==> config.mk <==
export PLATFORM = ihp-sg13g2
export DESIGN_NAME = truth_table_sweeper
export DESIGN_NICKNAME = d
export VERILOG_FILES = /design/src/rtl/truth_table_sweeper.sv
export SDC_FILE = /design/constraint.sdc
export NUM_CORES = 1
export LEC_CHECK = 0
export BUFFER_PORTS_ARGS = -buffer_cell sg13g2_buf_2
export CAP_MARGIN = 0
export CORE_UTILIZATION = 56
export DETAILED_ROUTE_END_ITERATION = 8
export PLACE_DENSITY = 0.88
export SYNTH_ARGS = -nofsm -noshare
export SYNTH_HDL_FRONTEND = slang
export SYNTH_SLANG_ARGS = --single-unit
==> constraint.sdc <==
create_clock -name clk -period 1.24 [get_ports clk]
set_input_delay 0 -clock clk [delete_from_list [all_inputs] [get_ports clk]]
set_output_delay 0 -clock clk [all_outputs]
set_load 0.02 [all_outputs]
==> src/rtl/truth_table_sweeper.sv <==
// Steps a combinational gate through every input row and packs its
// sampled outputs into the truth-table code, then checks it against a reference.
module truth_table_sweeper #(
  parameter int N_IN          = 3,
  parameter int SETTLE_CYCLES = 4
) (
  input  logic                   clk,
  input  logic                   reset,
  input  logic                   start,
  input  logic [(1<<N_IN)-1:0]   expected,
  output logic [N_IN-1:0]        dut_in,
  input  logic                   dut_out,
  output logic                   busy,
  output logic                   done,
  output logic [(1<<N_IN)-1:0]   code,
  output logic                   match
);

  localparam int W  = 1 << N_IN;
  localparam int CW = (SETTLE_CYCLES > 1) ? $clog2(SETTLE_CYCLES) : 1;
  localparam logic [CW-1:0] CNT_LAST = CW'(SETTLE_CYCLES - 1);

  typedef enum logic {IDLE, SETTLE} state_t;

  state_t          state_q, state_d;
  logic [N_IN-1:0] row_q, row_d;
  logic [N_IN-1:0] din_q, din_d;
  logic [CW-1:0]   cnt_q, cnt_d;
  logic [W-1:0]    code_q, code_d;
  logic [W-1:0]    exp_q, exp_d;
  logic            busy_q, busy_d;
  logic            done_q, done_d;
  logic            match_q, match_d;

  always_ff @(posedge clk) begin
    if (reset) begin
      state_q <= IDLE;
      row_q   <= '0;
      din_q   <= '0;
      cnt_q   <= '0;
      code_q  <= '0;
      exp_q   <= '0;
      busy_q  <= 1'b0;
      done_q  <= 1'b0;
      match_q <= 1'b0;
    end else begin
      state_q <= state_d;
      row_q   <= row_d;
      din_q   <= din_d;
      cnt_q   <= cnt_d;
      code_q  <= code_d;
      exp_q   <= exp_d;
      busy_q  <= busy_d;
      done_q  <= done_d;
      match_q <= match_d;
    end
  end

  always_comb begin
    state_d = state_q;
    row_d   = row_q;
    din_d   = din_q;
    cnt_d   = cnt_q;
    code_d  = code_q;
    exp_d   = exp_q;
    busy_d  = busy_q;
    done_d  = 1'b0;
    match_d = match_q;
    unique case (state_q)
      IDLE: begin
        if (start) begin
          busy_d  = 1'b1;
          din_d   = '0;
          row_d   = '0;
          cnt_d   = '0;
          code_d  = '0;
          match_d = 1'b0;
          exp_d   = expected;
          state_d = SETTLE;
        end
      end
      SETTLE: begin
        if (cnt_q != CNT_LAST) begin
          cnt_d = cnt_q + 1'b1;
        end else begin
          // Row r lands at bit W-1-r, which is ~r for a power-of-two width
          code_d[~row_q] = dut_out;
          if (row_q != '1) begin
            row_d = row_q + 1'b1;
            din_d = row_q + 1'b1;
            cnt_d = '0;
          end else begin
            busy_d  = 1'b0;
            done_d  = 1'b1;
            match_d = (code_d == exp_q);
            din_d   = '0;
            state_d = IDLE;
          end
        end
      end
      default: state_d = IDLE;
    endcase
  end

  always_comb begin
    dut_in = din_q;
    busy   = busy_q;
    done   = done_q;
    code   = code_q;
    match  = match_q;
  end

endmodule

**Word-level counts from Yosys, hierarchy flattened**

Index checks and enable logic that the tools add are counted.

- Add/subtract/negate cells: 2
- Magnitude comparators: 2
- Equal/unequal tests: 8
- Muxes and demuxes: 30
- Bitwise operators: 2
- Reduce and logical (&&, ||, !) cells: 7

Operator list:

| kind | number |
|---|---|
| 8-bit two-way mux | 2 |
| 8-bit one-hot mux with 2 select lines | 1 |
| 3-bit two-way mux | 5 |
| 3-bit one-hot mux with 2 select lines | 2 |
| 1-bit two-way mux | 11 |
| 8-bit bitwise mux | 1 |
| 8-bit equality test | 1 |
| 2-bit inequality test, second input constant | 4 |
| 2-bit two-way mux | 3 |
| 1-bit one-hot mux with 2 select lines | 3 |
| 2-bit AND reduction | 3 |
| 3-bit AND reduction | 2 |
| 3-bit by 4-bit less-than comparator with 1-bit output, second input constant | 1 |
| 2-bit one-hot mux with 2 select lines | 1 |
| 3-bit by 1-bit adder with 3-bit output, second input constant | 1 |
| 1-bit demux with 3-bit select | 1 |
| 3-bit by 1-bit greater-or-equal comparator with 1-bit output, second input constant | 1 |
| 3-bit by 1-bit inequality test with 1-bit output, second input constant | 1 |
| 3-bit inequality test, second input constant | 1 |
| 3-bit inverter | 1 |
| 3-bit OR reduction | 1 |
| 2-bit by 1-bit adder with 2-bit output, second input constant | 1 |
| 2-bit by 1-bit inequality test with 1-bit output, second input constant | 1 |
| 1-bit logical AND | 1 |
| 1-bit inverter | 1 |

- Flip-flop bits (word level): 28
- Input port bits: 12
- Output and inout bits: 14
- Logic and storage cells: 60

**Logic depth before layout (Yosys ltp)**

Gate-level depths: netlist of run 1.

- Word-level depth: 10
- Depth in mapped cells: 6
- Gate-level depth less buffers: 5

**Least setup slack after synthesis of run 1**

Ideal clock, no wire load.

- Path kind: reg-to-reg
- Start point: register row_q[0]
- End point: register match_q, in the netlist match
- Library setup time: 0.129 ns
- Arrival time: 0.859 ns
- Data required time: 1.111 ns
- Path slack: 0.253 ns
- Cell stages (with the launch flop): 7
- Buffers on the path: 1
- Period minus slack after synthesis: 0.987 ns
- Cells stage by stage: dfrbpq_1 -> buf_8 -> nand3_1 -> nor3_2 -> nand3_1 -> or4_1 -> o21ai_1

- Cells in the longest elaborated chain, start to end: 10
- Elaborated cells on any way between the ends: 14
- Classes of those cells: order compare (2); eq/ne (3); mux (6); bitwise (1); reduce/logical (2)

RTL lines:

| item | line | RTL |
|---|---|---|
| from (decl) | 26 | `logic [N_IN-1:0] row_q, row_d;` |
| from (signal assigned) | 48 | `row_q <= row_d;` |
| 3-bit inverter | 87 | `code_d[~row_q] = dut_out;` |
| 3-bit by 4-bit less-than comparator with 1-bit output (implied by the code) or 3-bit by 1-bit greater-or-equal comparator with 1-bit output (tied branches) | 87 |  |
| 1-bit logical AND (implied by the code) | 87 |  |
| 1-bit two-way mux (implied by the code) | 87 |  |
| 1-bit demux with 3-bit select | 87 |  |
| 8-bit bitwise mux | 87 |  |
| 8-bit equality test | 95 | `match_d = (code_d == exp_q);` |
| 1-bit two-way mux | 88 | `if (row_q != '1) begin` |
| 1-bit two-way mux | 83 | `if (cnt_q != CNT_LAST) begin` |
| 1-bit one-hot mux with 2 select lines | 69 | `unique case (state_q)` |
| to (signal assigned) | 55 | `match_q <= match_d;` |
| to (decl) | 33 | `logic match_q, match_d;` |

Parallel ways exist; a longest one is shown, timed or not. The select of a mux whose other input is x is not followed.
A chain may end at the register's enable or synchronous reset.

**Final worst setup path of run 1**

- Start point: register row_q[1]
- End point: register match_q, in the netlist match

Same word-level chain as after synthesis.

==> impl_metrics.yaml, run 1 <==
floorplan:
  start_util_pct: 58.65
  fp.coreArea_um2: 4801
  die_x_um: 105.9
  nWellTaps: 0
  core.rowCount: 18
  pin_count: 26
  floorplan.die_area_um2: 11220
  vertical_die_dimension_um: 105.9
placement:
  dp_hpwl_mm: 3.993
  io_buffers: 25
  routabilityCongestion: 0.4553
hold_path:
  hold_path_startpoint: "start"
  timing.hold.worst.class: "primary input to flip-flop"
drt:
  drt-initial-drc-count: 91
  dr_total_vias: 1390
  finalWirelength_mm: 5.147
  drc: 0
  drt.antenna.violating_nets: 0
  avgViaCountPerCell: 5.538
  wl_per_cell_um: 20.51
  drt_first_pass_iters: 4
power_and_ir_drop:
  power_frac_seq_pct: 73.3
  intPower_w: 0.001449
  power.leakage_nw: 100.4
  pwr-share-clk_pct: 19.7
  power.switching_w: 0.0002607
  power-per-cell-area_nw_per_um2: 490.2
  comb_power_share_pct: 6.9
  power_switching_share_pct: 15.25
  totalPowerFinal_w: 0.001709
  vdd_ir_drop_max_uv: 4121
clock_network:
  cts_setup_buffers: 0
  clock_tree.htree_level_count: 2
  tritoncts: "done"
  ctsLongestPathBuffers: 2
  cts-buffers-inserted: 5
  clkSinkCount: 28
  worst_skew_pair.late_latency_ns: 0.20
  cts.reportedPaths.clkPinSlew_ns: 0.05
  root_driver: "sg13g2_buf_4"
yosys:
  yosysSeqAreaShare_pct: 48.72
  post_synth_inst_count: 178
  synth.cell_area_um2: 2816
  syn-mean-instance-area_um2: 15.82
  yosysWarnings: 1
  ys_types: 25
  synth_top_area_share_pct: 48.72
  ys_ff_latch: 28
  netlist_top_cells_area: "sg13g2_dfrbpq_1 (49%), sg13g2_nand2_1 (6.4%), sg13g2_a21oi_1 (5.2%)"
  post-synth-top-area-cell: "sg13g2_dfrbpq_1"
sta:
  finalClockSkew_ns: 0.003094
  setup_tns_ns: 0
  finalHoldViolCount: 0
  max_slew_margin_pct: 90.41
  pins_over_their_fanout_limit: 0
  fmax_mhz: 876.6
  tightest_slew_ns: 0.2404
  maxSlewViolCount: 0
  timing.final.crit_period_ns: 1.141
  setup-violations-final: 0
  final.period_utilization_pct: 91.99
final_layout:
  multi_input_logic_area_um2: 1303
  layout-drive-gt1-share_pct: 14.74
  area_delta_synth_final_pct: 23.84
  antennaDiodeCount: 0
  fill_cells: 227
  fin_util_pct: 72.64
  seqCellArea_um2: 1374
  fin_nets: 265
setup_path:
  critPathKind: "flip-flop to flip-flop"
  setup.worst_path.start: "row_q[1]$_SDFFE_PP0P_"
  crit_chain: "nor3_2 > mux2_1 > nand4_1 > or4_1 > o21ai_1"
  cp_data_arrival_time_ns: 1.21
  worstSetupEndpointType: "flip-flop"
  critPathMaxFanout: 5
  cp_slowest_cell: "sg13g2_dfrbpq_1"
  cpPeakStageDelay_ns: 0.23
  crit-reg2reg-launch: "row_q[1]$_SDFFE_PP0P_"
  cp-start-kind: "flip-flop"
  cp_data_required_time_ns: 1.31
outcome:
  result_of_the_run: "complete, no violations"
flow_run:
  maxCapViolations: 0
global_route:
  global_route_wire_length_before_repair_mm: 8.193
  antenna_found_initial: 0
  overall_global_routing_resource_usage_pct: 6.739
  grt_overflow_total: 0
  first_global_vias: 1400
  largest_net_degree_at_the_start_of_global_routing: 9
==> worst paths after layout <==
path / to / slack [ns] / cells past startpoint
max: match$_SDFFE_PP0P_ / 0.1 / 5
min: state_q$_SDFF_PP0_ / 0.04 / 3
max reg2reg: match$_SDFFE_PP0P_ / 0.1 / 5
min reg2reg: exp_q[4]$_SDFFE_PP0P_ / 0.31 / 2
==> flip-flops by register name (all words and copies together) (netlist names) <==
signal and flops:
code 8, exp_q 8, dut_in 3, row_q 3, cnt_q 2, busy 1
done 1, match 1, state_q 1
==> cells in the final DEF (no fill, tap or decap), types with 8 or more instances in the layout <==
cell type / count
sg13g2_a21oi_1: 16
sg13g2_a22oi_1: 8
sg13g2_buf_1: 15
sg13g2_buf_2: 28
sg13g2_dfrbpq_1: 27
sg13g2_dlygate4sd3_1: 9
sg13g2_nand2_1: 25
sg13g2_nand2b_1: 10
sg13g2_nand3_1: 8
sg13g2_nor2_1: 19
sg13g2_o21ai_1: 13
sg13g2_tiehi: 28
==> logic make-up after synthesis <==
family          count (synthesis)  share of synthesized area (%)
flops                          28                          48.72
mux                             5                          3.222
buf+inv                        14                          4.769
xor+xnor                        6                          3.093
compound gates                 38                          12.88
simple gates                   86                          27.06
other cells                     1                         0.2578
==> power by group through the flow <==
stage	clock, W	combinational, W	sequential (W)
floorplan	0	0.0000671	0.00127
global placement	0	0.0000969	0.00127
detailed placement	0	0.0000995	0.00127
CTS	0.000345	0.000117	0.00125
global route	0.000371	0.000132	0.00125
finish	0.000337	0.000119	0.00125
==> critical path: cells and delay by family (launching register included) <==
kind,cells,cell delay [ns]
AND/OR/NAND/NOR,3,0.53
AO/OA/AOI/OAI,1,0.10
flip-flops,1,0.23
multiplexers,1,0.15
==> final cells by class <==
cell class / instances / area share (%)
tie cells: 28 / 5.827
multi-input cells: 135 / 37.36
flip-flops and latches: 28 / 39.39
repair buffers: 53 / 15.04
inverters: 2 / 0.3122
clock buffers: 5 / 2.081
==> metrics by stage <==
stage	hold WS (ns)	std cells	cell area (µm²)	setup WS, ns
final	0.04466	251	3487	0.09927
after global routing	0.04951	251	3487	-0.003404
after CTS	0.03832	251	3473	0.04531
after detailed placement	0.1433	237	3253	0.06919
after global placement	0.1468	237	3253	0.1045
after floorplan	0.1058	205	3012	0.2528
==> repair_timing <==
action / in CTS / in global routing
setup endpoints to repair: 0 / 5
hold endpoints to repair: 9 / 0
hold buffers: 9 / 0
resized for setup: 0 / 6
==> cells in the mapped netlist <==
cell type        instances
sg13g2_dfrbpq_1         28
sg13g2_nand2_1          25
sg13g2_nor2_1           19
sg13g2_a21oi_1          16
sg13g2_o21ai_1          13
sg13g2_nand2b_1         10
sg13g2_a22oi_1           8
sg13g2_buf_1             8
sg13g2_nand3_1           8
sg13g2_nand3b_1          6
sg13g2_mux2_1            5
sg13g2_xnor2_1           5
sg13g2_and3_1            4
sg13g2_nand4_1           3
sg13g2_nor2b_1           3
sg13g2_nor3_1            3
sg13g2_and2_1            2
sg13g2_buf_2             2
sg13g2_buf_8             2
sg13g2_inv_1             2
sg13g2_nor3_2            2
sg13g2_a21o_1            1
sg13g2_or4_1             1
sg13g2_tiehi             1
sg13g2_xor2_1            1
==> routing by layer <==
metal / share of wire, % / global-route usage [%] / routed length, µm
Metal2: 56 / 17.49 / 2877
Metal4: 4.2 / 0 / 216
Metal3: 40 / 10.33 / 2053
Metal5: 0 / 0 / 0
(Power assumes the default switching activity.)
==> run 2, diff against run 1 <==
--- a/config.mk
+++ b/config.mk
@@ -10,6 +10,7 @@
 export CORE_UTILIZATION = 56
 export DETAILED_ROUTE_END_ITERATION = 8
 export PLACE_DENSITY = 0.88
+export RECOVER_POWER = 100
 export SYNTH_ARGS = -nofsm -noshare
 export SYNTH_HDL_FRONTEND = slang
 export SYNTH_SLANG_ARGS = --single-unit
==> run 2 against run 1 <==
Sequential share of layout area increased by 0.29 points. Cell area is 0.73% lower. Global-route usage is the same. Worst hold slack about the same. Clock power barely moved. Combinational power hardly changed. Clock-buffer cell count stayed put. Fmax decreased by 0.20%. Register-to-register slack barely moved. Clock skew about the same. Total power barely moved. Critical path depth did not move. Critical path type unchanged.
==> impl_metrics.yaml, run 2 (synthesis gave the netlist of run 1 again) <==
outcome:
  result_of_the_run: "complete, no violations"
drt:
  avgViaCountPerCell: 5.590
  wl_per_cell_um: 20.45
  drc: 0
  finalWirelength_mm: 5.133
  drt-initial-drc-count: 100
  drt_first_pass_iters: 5
  drt.antenna.violating_nets: 0
  dr_total_vias: 1403
clock_network:
  clkSinkCount: 28
  root_driver: "sg13g2_buf_4"
  clock_tree.htree_level_count: 2
  tritoncts: "done"
  ctsLongestPathBuffers: 2
  cts-buffers-inserted: 5
  cts.reportedPaths.clkPinSlew_ns: 0.05
  worst_skew_pair.late_latency_ns: 0.20
  cts_setup_buffers: 0
final_layout:
  layout-drive-gt1-share_pct: 9.163
  most_common_cell_after_layout_fill_and_taps_aside: "sg13g2_buf_1"
  mostFrequentLayoutCells: "sg13g2_buf_1 (29), sg13g2_tiehi (28), sg13g2_dfrbpq_1 (27)"
  antennaDiodeCount: 0
  finalNonFillerCells: 251
  area_delta_synth_final_pct: 22.94
  fin_nets: 265
  fill_cells: 236
  fin_util_pct: 72.11
flow_run:
  maxCapViolations: 0
hold_path:
  timing.hold.worst.class: "primary input to flip-flop"
  min_delay_path_depth: 3
global_route:
  first_global_vias: 1400
  largest_net_degree_at_the_start_of_global_routing: 9
  overall_global_routing_resource_usage_pct: 6.739
  grt-busiest-layer: "Metal2"
  globalRoutemetal3Util_pct: 10.33
  grt_overflow_total: 0
  antenna_found_initial: 0
  use_metal4_pct: 0
  global_route_wire_length_before_repair_mm: 8.193
  metal2_usage_pct: 17.49
power_and_ir_drop:
  vdd_ir_drop_max_uv: 4126
  power-per-cell-area_nw_per_um2: 493.7
  power.leakage_nw: 99.60
placement:
  routabilityCongestion: 0.4553
  placed_cells_incl_taps: 237
  dp_hpwl_mm: 3.993
  io_buffers: 25
setup_path:
  worstSetupEndpointType: "flip-flop"
  critPathKind: "flip-flop to flip-flop"
  cp_data_arrival_time_ns: 1.21
  critPathMaxFanout: 5
  worst_r2r_path_depth: 5
  regToRegSetupSlack_ns: 0.1
  cp_data_required_time_ns: 1.31
  cp-start-kind: "flip-flop"
sta:
  fmax_mhz: 874.9
  setup-violations-final: 0
  tightest_slew_ns: 0.2361
  setup_tns_ns: 0
  final.period_utilization_pct: 92.17
  pins_over_their_fanout_limit: 0
  finalClockSkew_ns: 0.002783
  maxSlewViolCount: 0
  timing.final.crit_period_ns: 1.143
  finalHoldViolCount: 0
  max_slew_margin_pct: 90.58
  hold_slack_ns: 0.04461
floorplan:
  nWellTaps: 0
  floorplan.die_area_um2: 11220
  vertical_die_dimension_um: 105.9
  core.rowCount: 18
  pin_count: 26
  start_util_pct: 58.65
  fp.coreArea_um2: 4801
  die_x_um: 105.9
[run 2: cell count changes in the layout (fill, tap and decap cells not counted)]
cell          previous run  this run
sg13g2_buf_2            28        14
sg13g2_buf_1            15        29
[run 2: power breakdown]
group | total, W | internal (W) | switching, W
sequential | 0.00125 | 0.00124 | 0.0000119
combinational | 0.000119 | 0.0000569 | 0.0000617
clock | 0.000337 | 0.000149 | 0.000187
[run 2: per-stage QoR]
stage | area [µm²] | total power [W] | setup WS (ns)
after global placement | 3253 | 0.001367 | 0.1045
after global routing | 3462 | 0.001756 | -0.003344
after floorplan | 3012 | 0.001336 | 0.2528
after CTS | 3473 | 0.001715 | 0.04531
final | 3462 | 0.001709 | 0.09704
after detailed placement | 3253 | 0.001370 | 0.06919
[run 2: final timing paths]
check / from / end
min reg2reg: dut_in[0]$_SDFFE_PP0P_ / dut_in[0]$_SDFFE_PP0P_
max: row_q[1]$_SDFFE_PP0P_ / match$_SDFFE_PP0P_
max reg2reg: row_q[1]$_SDFFE_PP0P_ / match$_SDFFE_PP0P_
min: start / state_q$_SDFF_PP0_
[run 2: critical path, cell delays in order (launching register included)]
cell and delay (ns):
sg13g2_dfrbpq_1 0.23, sg13g2_nor3_2 0.18, sg13g2_mux2_1 0.15, sg13g2_nand4_1 0.13, sg13g2_or4_1 0.23, sg13g2_o21ai_1 0.10
[run 2: routing by layer]
metal | wire, µm | part of all wire [%]
Metal2 | 2876 | 56
Metal3 | 2068 | 40
Metal4 | 189 | 3.7
Metal5 | 0 | 0
[run 2: cell type report]
cell class	instances	area, µm²	area share (%)
inverter	2	10.89	0.3145
tie	28	203.2	5.870
sequential	28	1374	39.67
clock buffer	5	72.58	2.096
multi-input combinational	135	1303	37.63
timing repair buffer	53	499.0	14.41
[run 2: timing repair]
item,in CTS,in global routing
hold endpoints to repair,9,0
endpoints found under the setup margin,0,5
resized for setup,0,6
hold buffers,9,0
